`src/rtl/adc_pkg.sv`:
```
// adc_pkg: shared FSM encoding and frame constants for the ADC serial link.
package adc_pkg;
  typedef enum logic [2:0] {IDLE, SETUP, SHIFT, HOLD, GUARD} state_t;
  localparam int N_SCLK = 16;
  localparam int ADC_BITS = 12;
  function automatic int max3(input int a, input int b, input int c);
    return a > b ? (a > c ? a : c) : (b > c ? b : c);
  endfunction
endpackage

```
`src/rtl/sample_rate_tick.sv`:
```
// sample_rate_tick: free-running 0..PERIOD-1 counter with a tick on the last count.
module sample_rate_tick #(
  parameter int PERIOD = 2268
) (
  input  logic clk,
  input  logic rst,
  output logic tick
);
  localparam int W = PERIOD > 1 ? $clog2(PERIOD) : 1;
  logic [W-1:0] count;
  assign tick = count == W'(PERIOD - 1);
  always_ff @(posedge clk)
    count <= (rst || tick) ? '0 : count + W'(1);
endmodule

```
`src/rtl/adc_spi_master.sv`:
```
// adc_spi_master: cs/sclk/rx_en timing generator launching one 16-clock frame per sample period.
module adc_spi_master
  import adc_pkg::*;
#(
  parameter int CLK_DIV     = 4,
  parameter int CS_SETUP    = 4,
  parameter int PERIOD      = 2268,
  parameter int CS_HIGH_MIN = 16
) (
  input  logic clk,
  input  logic rst,
  input  logic en,
  output logic cs,
  output logic sclk,
  output logic rx_en,
  output logic frame_start_tick,
  output logic frame_end_tick,
  output logic busy,
  output logic missed_tick
);
  localparam int PMAX = max3(CS_SETUP, CLK_DIV, CS_HIGH_MIN);
  localparam int PW = PMAX > 1 ? $clog2(PMAX) : 1;
  state_t state;
  logic [PW-1:0] phase;
  logic [4:0] edges;
  logic tick;
  sample_rate_tick #(.PERIOD(PERIOD)) u_tick (.clk(clk), .rst(rst), .tick(tick));
  always_ff @(posedge clk) begin
    if (rst) begin
      state <= IDLE;
      cs <= 1'b1;
      sclk <= 1'b1;
      busy <= 1'b0;
      rx_en <= 1'b0;
      frame_start_tick <= 1'b0;
      frame_end_tick <= 1'b0;
      missed_tick <= 1'b0;
      phase <= '0;
      edges <= '0;
    end else begin
      rx_en <= en;
      frame_start_tick <= 1'b0;
      frame_end_tick <= 1'b0;
      missed_tick <= tick && state != IDLE;
      case (state)
        IDLE:
          if (tick && en) begin
            state <= SETUP;
            cs <= 1'b0;
            busy <= 1'b1;
            frame_start_tick <= 1'b1;
            phase <= '0;
          end
        SETUP:
          if (phase == PW'(CS_SETUP - 1)) begin
            state <= SHIFT;
            sclk <= 1'b0;
            edges <= 5'd1;
            phase <= '0;
          end else phase <= phase + PW'(1);
        // edges counts falling edges; the frame ends after the high phase following the last fall
        SHIFT:
          if (phase == PW'(CLK_DIV - 1)) begin
            phase <= '0;
            if (!sclk) sclk <= 1'b1;
            else if (edges == 5'(N_SCLK)) state <= HOLD;
            else begin
              sclk <= 1'b0;
              edges <= edges + 5'd1;
            end
          end else phase <= phase + PW'(1);
        HOLD:
          if (phase == PW'(CLK_DIV - 1)) begin
            state <= GUARD;
            cs <= 1'b1;
            busy <= 1'b0;
            frame_end_tick <= 1'b1;
            phase <= '0;
          end else phase <= phase + PW'(1);
        GUARD:
          if (phase == PW'(CS_HIGH_MIN - 1)) begin
            state <= IDLE;
            phase <= '0;
          end else phase <= phase + PW'(1);
        default: state <= IDLE;
      endcase
    end
  end
endmodule

```
`config.mk`:
```
export PLATFORM = asap7
export DESIGN_NAME = adc_spi_master
export DESIGN_NICKNAME = d
export VERILOG_FILES = /design/src/rtl/adc_pkg.sv /design/src/rtl/sample_rate_tick.sv /design/src/rtl/adc_spi_master.sv
export SDC_FILE = /design/constraint.sdc
export NUM_CORES = 1
export LEC_CHECK = 0
export ABC_AREA = 0
export BUFFER_PORTS_ARGS = -buffer_cell BUFx2_ASAP7_75t_R
export CORE_ASPECT_RATIO = 1.4
export CORE_MARGIN = 1.2
export CORE_UTILIZATION = 36
export CORNER = TC
export DETAILED_ROUTE_END_ITERATION = 10
export SYNTH_ARGS = -nofsm -noshare
export SYNTH_HDL_FRONTEND = slang
export SYNTH_SLANG_ARGS = --single-unit
```
`constraint.sdc`:
```
# times in ps, capacitances in fF
create_clock -name clk -period 290 [get_ports clk]
set_input_delay 43.5 -clock clk [delete_from_list [all_inputs] [get_ports clk]]
set_output_delay 43.5 -clock clk [all_outputs]
set_load 1 [all_outputs]
```
`asap7_excerpts/config.mk`:
```
# From asap7/config.mk (excerpt)
# A value set with ?= is a default, which the design's own settings replace.
export DONT_USE_CELLS          = *x1p*_ASAP7* *xp*_ASAP7*
export DONT_USE_CELLS          += SDF* ICG*
export MIN_ROUTING_LAYER       ?= M2
export MIN_CLK_ROUTING_LAYER   ?= M4
export MAX_ROUTING_LAYER       ?= M7
```
`asap7_excerpts/tech.lef`:
```
# From asap7/lef/asap7_tech_1x_201209.lef (excerpt)
LAYER M1
  TYPE ROUTING ;
  DIRECTION VERTICAL ;
  PITCH 0.036 ;
  WIDTH 0.018 ;
END M1
LAYER M2
  TYPE ROUTING ;
  DIRECTION HORIZONTAL ;
  WIDTH 0.018 ;
  PITCH 0.045 0.036 ;
END M2
LAYER M3
  TYPE ROUTING ;
  DIRECTION VERTICAL ;
  PITCH 0.036 ;
  WIDTH 0.018 ;
END M3
LAYER M4
  TYPE ROUTING ;
  DIRECTION HORIZONTAL ;
  PITCH 0.048 ;
  WIDTH 0.024 ;
END M4
LAYER M5
  TYPE ROUTING ;
  DIRECTION VERTICAL ;
  PITCH 0.048 ;
  WIDTH 0.024 ;
END M5
LAYER M6
  TYPE ROUTING ;
  DIRECTION HORIZONTAL ;
  PITCH 0.064 ;
  WIDTH 0.032 ;
END M6
LAYER M7
  TYPE ROUTING ;
  DIRECTION VERTICAL ;
  PITCH 0.064 ;
  WIDTH 0.032 ;
  TYPE ROUTING ;
  DIRECTION VERTICAL ;
END M7
# From asap7/lef/asap7sc7p5t_28_R_1x_220121a.lef (excerpt)
SITE asap7sc7p5t
  CLASS CORE ;
  SIZE 0.054 BY 0.270 ;
END asap7sc7p5t
```
`asap7_excerpts/setRC.tcl`:
```
# From asap7/setRC.tcl (excerpt)
# Resistance in kohm and capacitance in fF, per um of wire. Final timing uses extracted values instead.
set_layer_rc -layer M2 -resistance 4.62311E-02 -capacitance 1.84542E-01
set_layer_rc -layer M3 -resistance 3.63251E-02 -capacitance 1.53955E-01
set_layer_rc -layer M4 -resistance 2.03083E-02 -capacitance 1.89434E-01
set_layer_rc -layer M5 -resistance 1.93005E-02 -capacitance 1.71593E-01
set_layer_rc -layer M6 -resistance 1.18619E-02 -capacitance 1.76146E-01
set_layer_rc -layer M7 -resistance 1.25311E-02 -capacitance 1.47030E-01
set_wire_rc -signal -resistance 3.23151E-02 -capacitance 1.73323E-01
set_wire_rc -clock -resistance 5.13971E-02 -capacitance 1.44549E-01
```
`asap7_excerpts/cells.lib`:
```
/* Parts of the Liberty data used for synthesis and timing (excerpt, values as in the source). It
   holds, for a selection of cell families, the type with the most total area after synthesis of run
   1. Some cells of the worst setup path after synthesis of run 1 are included. Delay tables are
   given for some arcs of that path, cut to the rows and columns near its slews and loads. Where
   several tables fit an arc's edges, the slowest sets its delay; tables that set no delay on this
   path are left out. All files have the units and conditions of the first. Everything else is left
   out. */
/* asap7/lib/NLDM/asap7sc7p5t_SEQ_RVT_TT_nldm_220123.lib */
library (asap7sc7p5t_SEQ_RVT_TT_nldm_220123) {
  delay_model : table_lookup;
  capacitive_load_unit (1,ff);
  leakage_power_unit : "1pW";
  time_unit : "1ps";
  voltage_unit : "1V";
  nom_temperature : 25;
  nom_voltage : 0.7;
  operating_conditions (PVT_0P7V_25C) {
    process : 1;
    temperature : 25;
    voltage : 0.7;
  }
  lu_table_template (delay_template_7x7) {
    variable_1 : input_net_transition;
    variable_2 : total_output_net_capacitance;
  }
  cell (DFFHQNx1_ASAP7_75t_R) {
    area : 0.2916;
    leakage_power () {
      value : 229.737;
    }
    pin (QN) {
      direction : output;
      function : "IQN";
      timing () {
        related_pin : "CLK";
        timing_sense : non_unate;
        timing_type : rising_edge;
        cell_fall (delay_template_7x7) {
          index_1 ("5, 10");
          index_2 ("2.88, 5.76, 11.52");
          values ( \
            "58.9449, 71.3712, 92.0028", \
            "60.6831, 73.1098, 93.7363" \
          );
        }
      }
    }
    pin (CLK) {
      direction : input;
      capacitance : 0.474736;
    }
    pin (D) {
      direction : input;
      capacitance : 0.558822;
    }
    ff (IQN,IQNN) {
      clocked_on : "CLK";
      next_state : "!D";
    }
  }
}
/* asap7/lib/NLDM/asap7sc7p5t_SIMPLE_RVT_TT_nldm_211120.lib.gz */
library (asap7sc7p5t_SIMPLE_RVT_TT_nldm_211120) {
  lu_table_template (delay_template_7x7_x1) {
    variable_1 : input_net_transition;
    variable_2 : total_output_net_capacitance;
  }
  cell (AND2x2_ASAP7_75t_R) {
    area : 0.08748;
    pin (Y) {
      direction : output;
      function : "(A * B)";
      timing () {
        related_pin : "B";
        timing_sense : positive_unate;
        timing_type : combinational;
        cell_rise (delay_template_7x7_x1) {
          index_1 ("5, 10");
          index_2 ("1.44, 2.88, 5.76");
          values ( \
            "19.3874, 22.9997, 29.2926", \
            "21.042, 24.6474, 30.9179" \
          );
        }
      }
    }
    pin (A) {
      direction : input;
      capacitance : 0.483326;
    }
    pin (B) {
      direction : input;
      capacitance : 0.526322;
    }
  }
  cell (NAND2x1_ASAP7_75t_R) {
    area : 0.08748;
    leakage_power () {
      value : 91.2355;
    }
    pin (Y) {
      direction : output;
      function : "(!A) + (!B)";
    }
    pin (A) {
      direction : input;
      capacitance : 0.990183;
    }
    pin (B) {
      direction : input;
      capacitance : 0.990331;
    }
  }
  cell (OR3x1_ASAP7_75t_R) {
    area : 0.08748;
    leakage_power () {
      value : 98.7865;
    }
    pin (Y) {
      direction : output;
      function : "(A) + (B) + (C)";
      timing () {
        related_pin : "C";
        timing_sense : positive_unate;
        timing_type : combinational;
        cell_fall (delay_template_7x7_x1) {
          index_1 ("20, 40");
          index_2 ("2.88, 5.76");
          values ( \
            "40.6799, 50.9759", \
            "44.4442, 54.7112" \
          );
        }
      }
    }
    pin (A) {
      direction : input;
      capacitance : 0.591509;
    }
    pin (B) {
      direction : input;
      capacitance : 0.553062;
    }
    pin (C) {
      direction : input;
      capacitance : 0.553348;
    }
  }
  cell (OR4x1_ASAP7_75t_R) {
    area : 0.10206;
    pin (Y) {
      direction : output;
      function : "(A) + (B) + (C) + (D)";
      timing () {
        related_pin : "D";
        timing_sense : positive_unate;
        timing_type : combinational;
        cell_fall (delay_template_7x7_x1) {
          index_1 ("20, 40");
          index_2 ("1.44, 2.88, 5.76");
          values ( \
            "43.6281, 50.2253, 61.2706", \
            "47.0284, 53.5922, 64.6341" \
          );
        }
      }
    }
    pin (A) {
      direction : input;
      capacitance : 0.596175;
    }
    pin (B) {
      direction : input;
      capacitance : 0.551855;
    }
    pin (C) {
      direction : input;
      capacitance : 0.547777;
    }
    pin (D) {
      direction : input;
      capacitance : 0.567232;
    }
  }
  cell (OR5x1_ASAP7_75t_R) {
    area : 0.11664;
    pin (Y) {
      direction : output;
      function : "(A) + (B) + (C) + (D) + (E)";
      timing () {
        related_pin : "A";
        timing_sense : positive_unate;
        timing_type : combinational;
        cell_fall (delay_template_7x7_x1) {
          index_1 ("20, 40, 80, 160");
          index_2 ("1.44, 2.88");
          values ( \
            "44.2094, 51.4692", \
            "49.4377, 56.6735", \
            "58.7202, 66.1094", \
            "72.0429, 79.4528" \
          );
        }
      }
    }
    pin (A) {
      direction : input;
      capacitance : 0.516661;
    }
    pin (B) {
      direction : input;
      capacitance : 0.469667;
    }
    pin (C) {
      direction : input;
      capacitance : 0.468006;
    }
    pin (D) {
      direction : input;
      capacitance : 0.468636;
    }
    pin (E) {
      direction : input;
      capacitance : 0.505944;
    }
  }
  cell (XOR2x2_ASAP7_75t_R) {
    area : 0.16038;
    pin (Y) {
      direction : output;
      function : "(A * !B) + (!A * B)";
      timing () {
        related_pin : "B";
        timing_sense : negative_unate;
        timing_type : combinational;
        when : "A";
        cell_rise (delay_template_7x7_x1) {
          index_1 ("20, 40");
          index_2 ("1.44, 2.88");
          values ( \
            "37.7394, 41.5295", \
            "43.6157, 47.4716" \
          );
        }
      }
    }
    pin (A) {
      direction : input;
      capacitance : 0.920837;
    }
    pin (B) {
      direction : input;
      capacitance : 0.972031;
    }
  }
}
```
The excerpt's cells in the synthesized netlist of run 1
{ "synth_cells_by_type": {"columns": ["lib_cell", "n", "total_area_um2"], "rows": [
  ["DFFHQNx1", 31, 9.040],
  ["NAND2x1", 19, 1.662],
  ["OR3x1", 16, 1.400],
  ["AND2x2", 6, 0.525],
  ["OR4x1", 5, 0.510],
  ["OR5x1", 3, 0.350],
  ["XOR2x2", 2, 0.321],
  ["other types (21)", 100, 9.083],
  ["all cells", 182, 22.891]
]} }

Cell delays on the worst setup path before layout of run 1
OpenSTA, ideal clock, no wires.
{ "synth_path_start": {"path_type": "flip-flop to flip-flop", "launch_clk_at_ps": 0.0} }
{ "synth_path_arcs": {"columns": ["lib_cell", "pins", "edge_in_out", "input_slew_ps", "output_load_fF", "cell_delay_ps"], "rows": [
  ["DFFHQNx1", "CLK -> QN", "rise -> fall", 0.0, 4.19, 62.8],
  ["OR5x1", "A -> Y", "fall -> fall", 43.2, 2.60, 56.0],
  ["OR3x1", "C -> Y", "fall -> fall", 29.8, 3.17, 43.6],
  ["OR4x1", "D -> Y", "fall -> fall", 28.3, 3.01, 52.1],
  ["XOR2x2", "B -> Y", "fall -> rise", 29.7, 0.53, 38.2],
  ["AND2x2", "B -> Y", "rise -> rise", 9.4, 0.56, 18.6]
]} }
{ "synth_capture": {"t_arrival_ps": 271.4, "required_ps": 271.4, "path_slack_ps": 0.1} }

==> summary.md, run 1 <==
| Metric | Value |
|---|---|
| DRC | 0 |
| Largest net degree at the start of global routing | 11 |
| Hold-fix buffers, CTS | 0 |
| FF-to-FF End | u_tick.count[10] |
| Core area | 61.47 µm² |
| Worst path top cell family by delay | simple AND/OR/NAND/NOR gates |
| CTS sink cnt | 31 |
| Tightest Pin Transition | 64.96 ps |
| Hold depth | 2 |
| Synthesized area | 22.89 µm² |
| Async SR Flop Fraction | 0 |
| Die area | 108.2 µm² |
| Outcome | finished clean |
| Reg2Reg Setup Slack | 17 ps |
| Max clock buf depth | 2 |
| Utilization after layout | 0.4360 |
| Hold slack | 12.45 ps |
| Clock Skew | 4.524 ps |
| Worst-skew pair later-pin latency | 51 ps |
| Avg Cell Area, Syn | 0.1258 µm² |
| Clock-pin slew on the worst setup and hold paths | 29 ps |
| Overall global routing resource usage | 0.04626 |
| Area grow syn2layout | 17.07% |
| CP max stage delay | 66 ps |
| Normalized max-slew margin | 0.7970 |
| Crit end category | flip-flop |
| Cell with the most instances after synthesis | DFFHQNx1 |
| Die Height | 11.84 µm |
| Synth warn | 1 |
| Final setup viols | 0 |
| Final Net Count | 208 |
| Primary FF master, synth | DFFHQNx1 |
| Worst Hold Class | input pin to flip-flop |
| Initial Util | 0.3724 |
| Vias in the first global route | 1512 |
| Drt initial violations | 28 |
| Num rows | 34 |
| End of the worst hold path | phase[3] |
| Buf/Inv on CP | 0 |
| Fin. max-slew vios | 0 |
| FF+latch count, synth | 31 |
| First-pass GRT wire length | 639 µm |
| Req. time, crit path | 333 ps |
| Reg2reg path depth | 5 |
| Peak supply drop | 0.001883 V |
| Share of cells above drive strength 1 | 0.2961 |
| RSZ-0062 raised after global routing | no |
| Drt first pass iters | 4 |
| Htree depth | 2 |
| Final worst path period need | 272.9 ps |
| Max-Cap Viols | 0 |
| Total power | 0.0002177 W |
| CTS resizes | 0 |
| Placed Cells incl. Taps | 266 |
| Leading area contributor after synthesis | DFFHQNx1 |
| Crit path cell chain | OR5x1, OR3x1, OR4x1, XOR2x2, AND2x2 |
| Root Driver | BUFx2 |
| Period utilization | 0.9409 |
| Worst R2R Start | u_tick.count[3] |
| Total gr overflow | 0 |
| Slowest CP cell | DFFHQNx1 |
| Unique cell type count in the Yosys netlist | 28 |
| Synth Instances | 182 |
| Io pins | 10 |
| HPWL after DPL | 302.2 µm |
| Final GP Congestion | 0.5232 |
| CTS tree | built |
| CTS Buf Count | 5 |
| CP Max Fanout | 4 |
| Setup TNS | 0 ps |
| Sequential share of the synthesized area | 0.3949 |
| Area fraction of the dominant cell type after synthesis | 0.3949 |
| Crit Path Class | flip-flop to flip-flop |
| Wire per inst | 1.401 µm |
| Via count | 1564 |
| Commonest cells in the netlist | 31 x DFFHQNx1, 21 x INVx1, 19 x NAND2x1 |
| Die X | 9.139 µm |
| Fmax | 3.665 GHz |
| CP Data Arrival Time | 316 ps |
| Leak Pwr | 25.40 nW |
| Crit path launch type | flip-flop |
| Antenna viol nets, final | 0 |
| Final WL | 384 µm |
| Post-CTS Setup Repair Bufs | 0 |
| Synth area leaders | DFFHQNx1 39%, NAND2x1 7.3%, OR3x1 6.1% |
| Hold Vio Cnt, Final | 0 |
| Hold_sp | rst |
| Fin cells | 274 |
| Via density | 5.708 |
| Synthesized Nets | 185 |
| PwrDens | 8124 nW/µm² |
| I/O Buffers | 9 |
| Ant diodes | 0 |
-- metrics by stage --
stage	worst slack, ps	area (µm²)
floorplan	0.06933	22.89
global placement	16.84	26.08
detailed placement	14.91	26.08
CTS	17.52	26.80
global route	11.18	26.80
finish	17.14	26.80
-- cell type report --
class / instances / area [µm²]
timing repair buffer: 23 / 1.881
fill: 323 / 34.67
tap: 68 / 1.983
multi-input combinational: 123 / 12.26
clock buffer: 8 / 0.7144
sequential: 31 / 9.040
inverter: 21 / 0.9185
-- flip-flops by register name (all words and copies together) (netlist names) --
name	cells
sclk	1
cs	1
busy	1
state	3
rx_en	1
edges	5
frame_start_tick	1
u_tick.count	12
phase	4
frame_end_tick	1
missed_tick	1
-- metal layers --
layer,track usage,wire [µm],up-vias
M3,0.1040,210,56
M4,0.01544,22,15
M1,-,-,668
M5,0.02041,13,0
M7,0,0,-
M2,0.08404,138,825
M6,0,0,0
-- cells in the final DEF, fill, tap and decap left out --
| cell type | count |
|---|---|
| OR3x1 | 16 |
| BUFx3 | 14 |
| AND3x1 | 15 |
| AND2x2 | 6 |
| AO21x1 | 6 |
| XOR2x2 | 2 |
| AO32x1 | 1 |
| AOI21x1 | 5 |
| XNOR2x2 | 3 |
| BUFx10 | 1 |
| OR2x2 | 6 |
| AND5x1 | 2 |
| BUFx2 | 16 |
| OA211x2 | 3 |
| OR5x1 | 3 |
| DFFHQNx1 | 31 |
| OAI21x1 | 8 |
| INVx1 | 21 |
| OR4x1 | 5 |
| OAI22x1 | 1 |
| AND4x1 | 2 |
| OA21x2 | 7 |
| AND3x2 | 2 |
| AO33x2 | 1 |
| NOR2x1 | 8 |
| NAND3x1 | 1 |
| NAND2x1 | 19 |
| NOR3x1 | 1 |
-- power by group --
group	total, W	switching [W]	internal (W)
clock network	0.0000803	0.0000417	0.0000386
logic	0.00000968	0.00000507	0.00000460
registers	0.000128	0.000000822	0.000127
total	0.000218	0.0000476	0.000170
-- how the worst max path moves through the flow --
stage | startpoint | endpoint | slack (ps) | cells past startpoint
2_1_floorplan | u_tick.count[0] | u_tick.count[10] | 0.07 | 5
3_3_place_gp | u_tick.count[3] | u_tick.count[10] | 17 | 5
3_5_place_dp | u_tick.count[3] | u_tick.count[10] | 15 | 5
4_1_cts | u_tick.count[3] | u_tick.count[10] | 18 | 5
5_1_grt | u_tick.count[3] | u_tick.count[10] | 11 | 5
6_report | u_tick.count[3] | u_tick.count[10] | 17 | 5
-- kinds of logic (layout without fill, tap and decap cells) --
family          Yosys count  after routing  share of synthesized area
buf+inv                  28             52                    0.06943
compound gates           32             32                     0.1535
simple gates             86             86                     0.3471
xor+xnor                  5              5                    0.03503
flops                    31             31                     0.3949
-- worst register-to-register path, stage delays in order, from the launching register on --
cell	delay (ps)
DFFHQNx1	66
OR5x1	54
OR3x1	35
OR4x1	52
XOR2x2	40
AND2x2	19
No activity file was read; power rests on OpenSTA's default activity.
==> inputs of run 2 (changes only) <==
--- a/config.mk
+++ b/config.mk
@@ -11,3 +11,3 @@
 export CORE_MARGIN = 1.2
-export CORE_UTILIZATION = 36
+export CORE_UTILIZATION = 40
 export CORNER = TC
==> constraint.sdc (replaced) <==
# times in ps, capacitances in fF
create_clock -name clk -period 290 [get_ports clk]
set_input_delay 14.5 -clock clk [delete_from_list [all_inputs] [get_ports clk]]
set_output_delay 14.5 -clock clk [all_outputs]
set_load 1 [all_outputs]
==> summary.md, run 2 (synthesis gave the netlist of run 1 again) <==
| Metric | Value |
|---|---|
| Core area | 54.59 µm² (was 61.47 µm²) |
| CTS sink cnt | 31 (unchanged) |
| Placed Cells incl. Taps | 262 (was 266) |
| Max-Cap Viols | 0 (unchanged) |
| Via density | 6.015 (was 5.708) |
| Slack of the critical path | 11.26 ps (was 17.14 ps) |
| Final GP Congestion | 0.4939 (was 0.5232) |
| Ant diodes | 0 (unchanged) |
| Crit end category | flip-flop (unchanged) |
| Initial Util | 0.4193 (was 0.3724) |
| Internal Power | 0.0001704 W (was 0.0001701 W) |
| Htree depth | 2 (unchanged) |
| HPWL after DPL | 296.6 µm (was 302.2 µm) |
| Worst Hold Class | input pin to flip-flop (unchanged) |
| CP Data Arrival Time | 319 ps (was 316 ps) |
| Overall global routing resource usage | 0.05140 (was 0.04626) |
| Fin cells | 273 (was 274) |
| Max clock buf depth | 2 (unchanged) |
| Final WL | 386 µm (was 384 µm) |
| Setup TNS | 0 ps (unchanged) |
| RSZ-0062 raised after global routing | no (unchanged) |
| Drt initial violations | 12 (was 28) |
| Commonest cells after routing, fill and taps aside | 31 x DFFHQNx1, 21 x INVx1, 19 x NAND2x1, 18 x BUFx2, 16 x OR3x1 (was 31 x DFFHQNx1, 21 x INVx1, 19 x NAND2x1, 16 x OR3x1, 16 x BUFx2) |
| CTS tree | built (unchanged) |
| PwrDens | 8118 nW/µm² (was 8124 nW/µm²) |
| Leak Pwr | 25.67 nW (was 25.40 nW) |
| Largest register by flop count | u_tick.count (unchanged) |
| Worst-skew pair later-pin latency | 51 ps (about the same) |
| Post-CTS Setup Repair Bufs | 0 (unchanged) |
| Fin. max-slew vios | 0 (unchanged) |
| Io pins | 10 (unchanged) |
| DRC | 0 (unchanged) |
| Req. time, crit path | 330 ps (was 333 ps) |
| Max reg flops | 12 (unchanged) |
| Period utilization | 0.9612 (was 0.9409) |
| Gate power share | 0.050 (was 0.044) |
| Clk pwr share | 0.367 (was 0.369) |
| Crit Path Class | flip-flop to flip-flop (unchanged) |
| Switching fraction of total power | 0.2209 (was 0.2186) |
| Area grow syn2layout | 17.70% (was 17.07%) |
| CP Max Fanout | 5 (was 4) |
| Final worst path period need | 278.7 ps (was 272.9 ps) |
| Outcome | finished clean (unchanged) |
| Die X | 8.793 µm (was 9.139 µm) |
| Dpl ws | 11.58 ps (was 14.91 ps) |
| Largest net degree at the start of global routing | 11 (unchanged) |
| Clock Skew | 5.216 ps (was 4.524 ps) |
| Antenna viol nets, final | 0 (unchanged) |
| Hold Vio Cnt, Final | 0 (unchanged) |
| Crit path launch type | flip-flop (unchanged) |
| Die Height | 11.35 µm (was 11.84 µm) |
| Leading cell type in the layout, fill and taps excluded | DFFHQNx1 (unchanged) |
| Num rows | 32 (was 34) |
| Wire per inst | 1.414 µm (was 1.401 µm) |
| Normalized max-slew margin | 0.7928 (was 0.7970) |
| Clock-pin slew on the worst setup and hold paths | 30 ps (was 29 ps) |
| Root Driver | BUFx2 (unchanged) |
| Final setup viols | 0 (unchanged) |
| CTS resizes | 0 (unchanged) |
| Seq pwr share | 0.583 (was 0.587) |
| Share of cells above drive strength 1 | 0.3062 (was 0.2961) |
| Vias in the first global route | 1574 (was 1512) |
| Hold slack | 5.389 ps (was 12.45 ps) |
| Tightest Pin Transition | 66.30 ps (was 64.96 ps) |
| First-pass GRT wire length | 656 µm (was 639 µm) |
| Via count | 1642 (was 1564) |
| Fmax | 3.588 GHz (was 3.665 GHz) |
| Die area | 99.80 µm² (was 108.2 µm²) |
| Sw Pwr | 0.00004833 W (was 0.00004758 W) |
| Biggest regs | u_tick.count (12), edges (5), phase (4) (unchanged) |
| Total gr overflow | 0 (unchanged) |
| Peak supply drop | 0.001931 V (was 0.001883 V) |
| Final Net Count | 212 (was 208) |
| I/O Buffers | 9 (unchanged) |
| CTS Buf Count | 5 (unchanged) |
| Drt first pass iters | 4 (unchanged) |
==> run 2: power by group through the flow <==
| stage | Combinational, W | Clock (W) | Sequential, W |
|---|---|---|---|
| floorplan | 0.00000607 | 0 | 0.000134 |
| global placement | 0.0000100 | 0 | 0.000133 |
| CTS | 0.0000110 | 0.0000820 | 0.000128 |
| finish | 0.0000109 | 0.0000802 | 0.000128 |
| global route | 0.0000115 | 0.0000865 | 0.000128 |
| detailed placement | 0.0000101 | 0 | 0.000133 |
==> run 2: worst paths after layout <==
kind,start,endpoint,slack [ps],cells after the start
setup / recovery,u_tick.count[3],u_tick.count[10],11,5
hold / removal,en,rx_en,5,3
setup reg to reg,u_tick.count[3],u_tick.count[10],11,5
hold reg to reg,u_tick.count[6],u_tick.count[6],68,2
==> run 2: final cells by class <==
type,instances,area [µm²]
fillers,283,27.64
multi-input cells,123,12.26
flip-flops and latches,31,9.040
repair buffers,27,2.172
well taps,64,1.866
inverters,21,0.9185
clock buffers,7,0.6853
==> run 2: routing by layer <==
metal,global-route usage,share of wire,routed length (µm)
M4,0.01853,0.070,27
M6,0,0,0
M2,0.09758,0.37,143
M5,0.01693,0.018,7
M3,0.1149,0.54,208
M7,0,0,0
==> run 2: critical path, stage by stage, from the launching register on <==
cell and delay, ps:
DFFHQNx1 58, OR5x1 52, OR3x1 43, OR4x1 54, XOR2x2 39, AND2x2 19
==> run 2: repair_timing <==
| action | 4_1_cts | 5_1_grt |
|---|---|---|
| setup endpoints to repair | 0 | 0 |
| endpoints found under the hold margin | 5 | 0 |
| hold buffers | 4 | 0 |
==> run 2: through the flow <==
step                      utilization  total power [W]  instance area, µm²
after floorplan                     -        0.0001400               22.89
after global placement         0.4757        0.0001431               25.97
after detailed placement       0.4757        0.0001432               25.97
after CTS                      0.4936        0.0002206               26.94
after global routing           0.4936        0.0002255               26.94
final                          0.4936        0.0002187               26.94
==> inputs of run 3 (changes only) <==
CORE_UTILIZATION = 35   (was 40)
==> summary.md, run 3 (synthesis gave the netlist of run 1 again) <==
| Metric | Value |
|---|---|
| Largest net degree at the start of global routing | 11 (unchanged) |
| Vias in the first global route | 1528 (was 1574) |
| Fin. max-slew vios | 0 (unchanged) |
| Buf/Inv on CP | 0 (unchanged) |
| Utilization after layout | 0.4391 (was 0.4936) |
| Multi-input gate area | 12.26 µm² (unchanged) |
| Leading cell type in the layout, fill and taps excluded | DFFHQNx1 (unchanged) |
| Slowest CP cell | DFFHQNx1 (unchanged) |
| Die Height | 11.97 µm (was 11.35 µm) |
| Fillers | 323 (was 283) |
| CTS tree | built (unchanged) |
| Via density | 5.527 (was 6.015) |
| Largest register by flop count | u_tick.count (unchanged) |
| Final setup viols | 0 (unchanged) |
| Total gr overflow | 0 (unchanged) |
| Final Net Count | 213 (was 212) |
| Fmax | 3.557 GHz (was 3.588 GHz) |
| Root Driver | BUFx2 (unchanged) |
| Hold Vio Cnt, Final | 0 (unchanged) |
| Antenna viol nets, final | 0 (unchanged) |
| Max reg flops | 12 (unchanged) |
| Tightest Pin Transition | 63.12 ps (was 66.30 ps) |
| CTS resizes | 0 (unchanged) |
| Wire per inst | 1.380 µm (was 1.414 µm) |
| Max clock buf depth | 2 (unchanged) |
| Initial Util | 0.3694 (was 0.4193) |
| Clock Skew | 5.643 ps (was 5.216 ps) |
| Leak Pwr | 25.89 nW (was 25.67 nW) |
| Via count | 1542 (was 1642) |
| Req. time, crit path | 331 ps (was 330 ps) |
| CP max stage delay | 73 ps (was 58 ps) |
| Crit Path Class | flip-flop to flip-flop (unchanged) |
| Outcome | finished clean (unchanged) |
| Total power | 0.0002236 W (was 0.0002187 W) |
| Share of cells above drive strength 1 | 0.3128 (was 0.3062) |
| Drt initial violations | 24 (was 12) |
| Final WL | 385 µm (was 386 µm) |
| Normalized max-slew margin | 0.8028 (was 0.7928) |
| Crit path cell chain | OR5x1, OR3x1, OR4x1, XOR2x2, AND2x2 (unchanged) |
| CTS Buf Count | 5 (unchanged) |
| Io pins | 10 (unchanged) |
| Die area | 110.5 µm² (was 99.80 µm²) |
| Overall global routing resource usage | 0.04597 (was 0.05140) |
| CTS sink cnt | 31 (unchanged) |
| PwrDens | 8219 nW/µm² (was 8118 nW/µm²) |
| First-pass GRT wire length | 648 µm (was 656 µm) |
| RSZ-0062 raised after global routing | no (unchanged) |
| Setup TNS | 0 ps (unchanged) |
| Biggest regs | u_tick.count (12), edges (5), phase (4) (unchanged) |
| Die X | 9.234 µm (was 8.793 µm) |
| Worst path top cell family by delay | simple AND/OR/NAND/NOR gates (unchanged) |
| Final worst path period need | 281.1 ps (was 278.7 ps) |
| Final GP Congestion | 0.5050 (was 0.4939) |
| CP Data Arrival Time | 322 ps (was 319 ps) |
| Worst Hold Class | input pin to flip-flop (unchanged) |
| I/O Buffers | 9 (unchanged) |
| Area grow syn2layout | 18.85% (was 17.70%) |
| Htree depth | 2 (unchanged) |
| Clock-pin slew on the worst setup and hold paths | 34 ps (was 30 ps) |
| Crit end category | flip-flop (unchanged) |
| Ant diodes | 0 (unchanged) |
| Max-Cap Viols | 0 (unchanged) |
| Core area | 61.97 µm² (was 54.59 µm²) |
| Commonest cells after routing, fill and taps aside | 31 x DFFHQNx1, 21 x INVx1, 19 x NAND2x1, 19 x BUFx2, 16 x OR3x1 (was 31 x DFFHQNx1, 21 x INVx1, 19 x NAND2x1, 18 x BUFx2, 16 x OR3x1) |
| Peak supply drop | 0.001820 V (was 0.001931 V) |
| Period utilization | 0.9694 (was 0.9612) |
| CP Max Fanout | 5 (unchanged) |
| Crit path launch type | flip-flop (unchanged) |
| DRC | 0 (unchanged) |
| Drt first pass iters | 3 (was 4) |
| Num rows | 34 (was 32) |
| Worst-skew pair later-pin latency | 52 ps (was 51 ps) |
| Hold slack | 12.55 ps (was 5.389 ps) |
| HPWL after DPL | 289.4 µm (was 296.6 µm) |
| Register Area | 9.040 µm² (unchanged) |
==> run 3: changes by cell type in the layout (fill, tap and decap cells not counted) <==
cell | before | now
INVx3 | 0 | 1
BUFx2 | 18 | 19
==> run 3: worst paths after layout <==
check                      to             from  cells after the start  slack, ps
max          u_tick.count[10]  u_tick.count[1]                      5          9
min reg2reg              busy             busy                      2         67
max reg2reg  u_tick.count[10]  u_tick.count[1]                      5          9
min                  phase[0]              rst                      4         13
==> run 3: stage by stage <==
stage,worst slack (ps),area [µm²],instances
3_3_place_gp,13.78,26.08,266
2_1_floorplan,0.06933,22.89,182
5_1_grt,0.7010,27.21,279
6_report,8.865,27.21,279
3_5_place_dp,11.93,26.08,266
4_1_cts,8.600,27.21,279
==> run 3: layer usage <==
| metal | global-route usage | wire [µm] | up-vias |
|---|---|---|---|
| M7 | 0 | 0 | - |
| M1 | - | - | 678 |
| M4 | 0.01309 | 17 | 8 |
| M6 | 0 | 0 | 0 |
| M5 | 0.01870 | 8 | 0 |
| M2 | 0.08697 | 149 | 811 |
| M3 | 0.1032 | 209 | 45 |
==> run 3: where the power goes <==
group	internal [W]	switching (W)	total, W
clock	0.0000396	0.0000462	0.0000858
combinational	0.00000492	0.00000485	0.00000979
sequential	0.000127	0.00000118	0.000128
total	0.000171	0.0000522	0.000224
==> run 3: cell type report <==
| type | count | share of cell area |
|---|---|---|
| multi-input cells | 123 | 0.4507 |
| well taps | 68 | 0.07288 |
| flip-flops and latches | 31 | 0.3323 |
| inverters | 21 | 0.03376 |
| clock buffers | 7 | 0.02519 |
| clock inverters | 1 | 0.002680 |
| repair buffers | 28 | 0.08253 |
==> run 3: repair_timing <==
item / CTS / global route
endpoints found under the hold margin: 5 / 0
setup buffers: 0 / 0
hold buffers: 5 / 0
==> run 3: worst register-to-register path, stage delays in order, from the launching register on <==
cell and delay (ps):
DFFHQNx1 73, OR5x1 53, OR3x1 35, OR4x1 52
XOR2x2 40, AND2x2 19
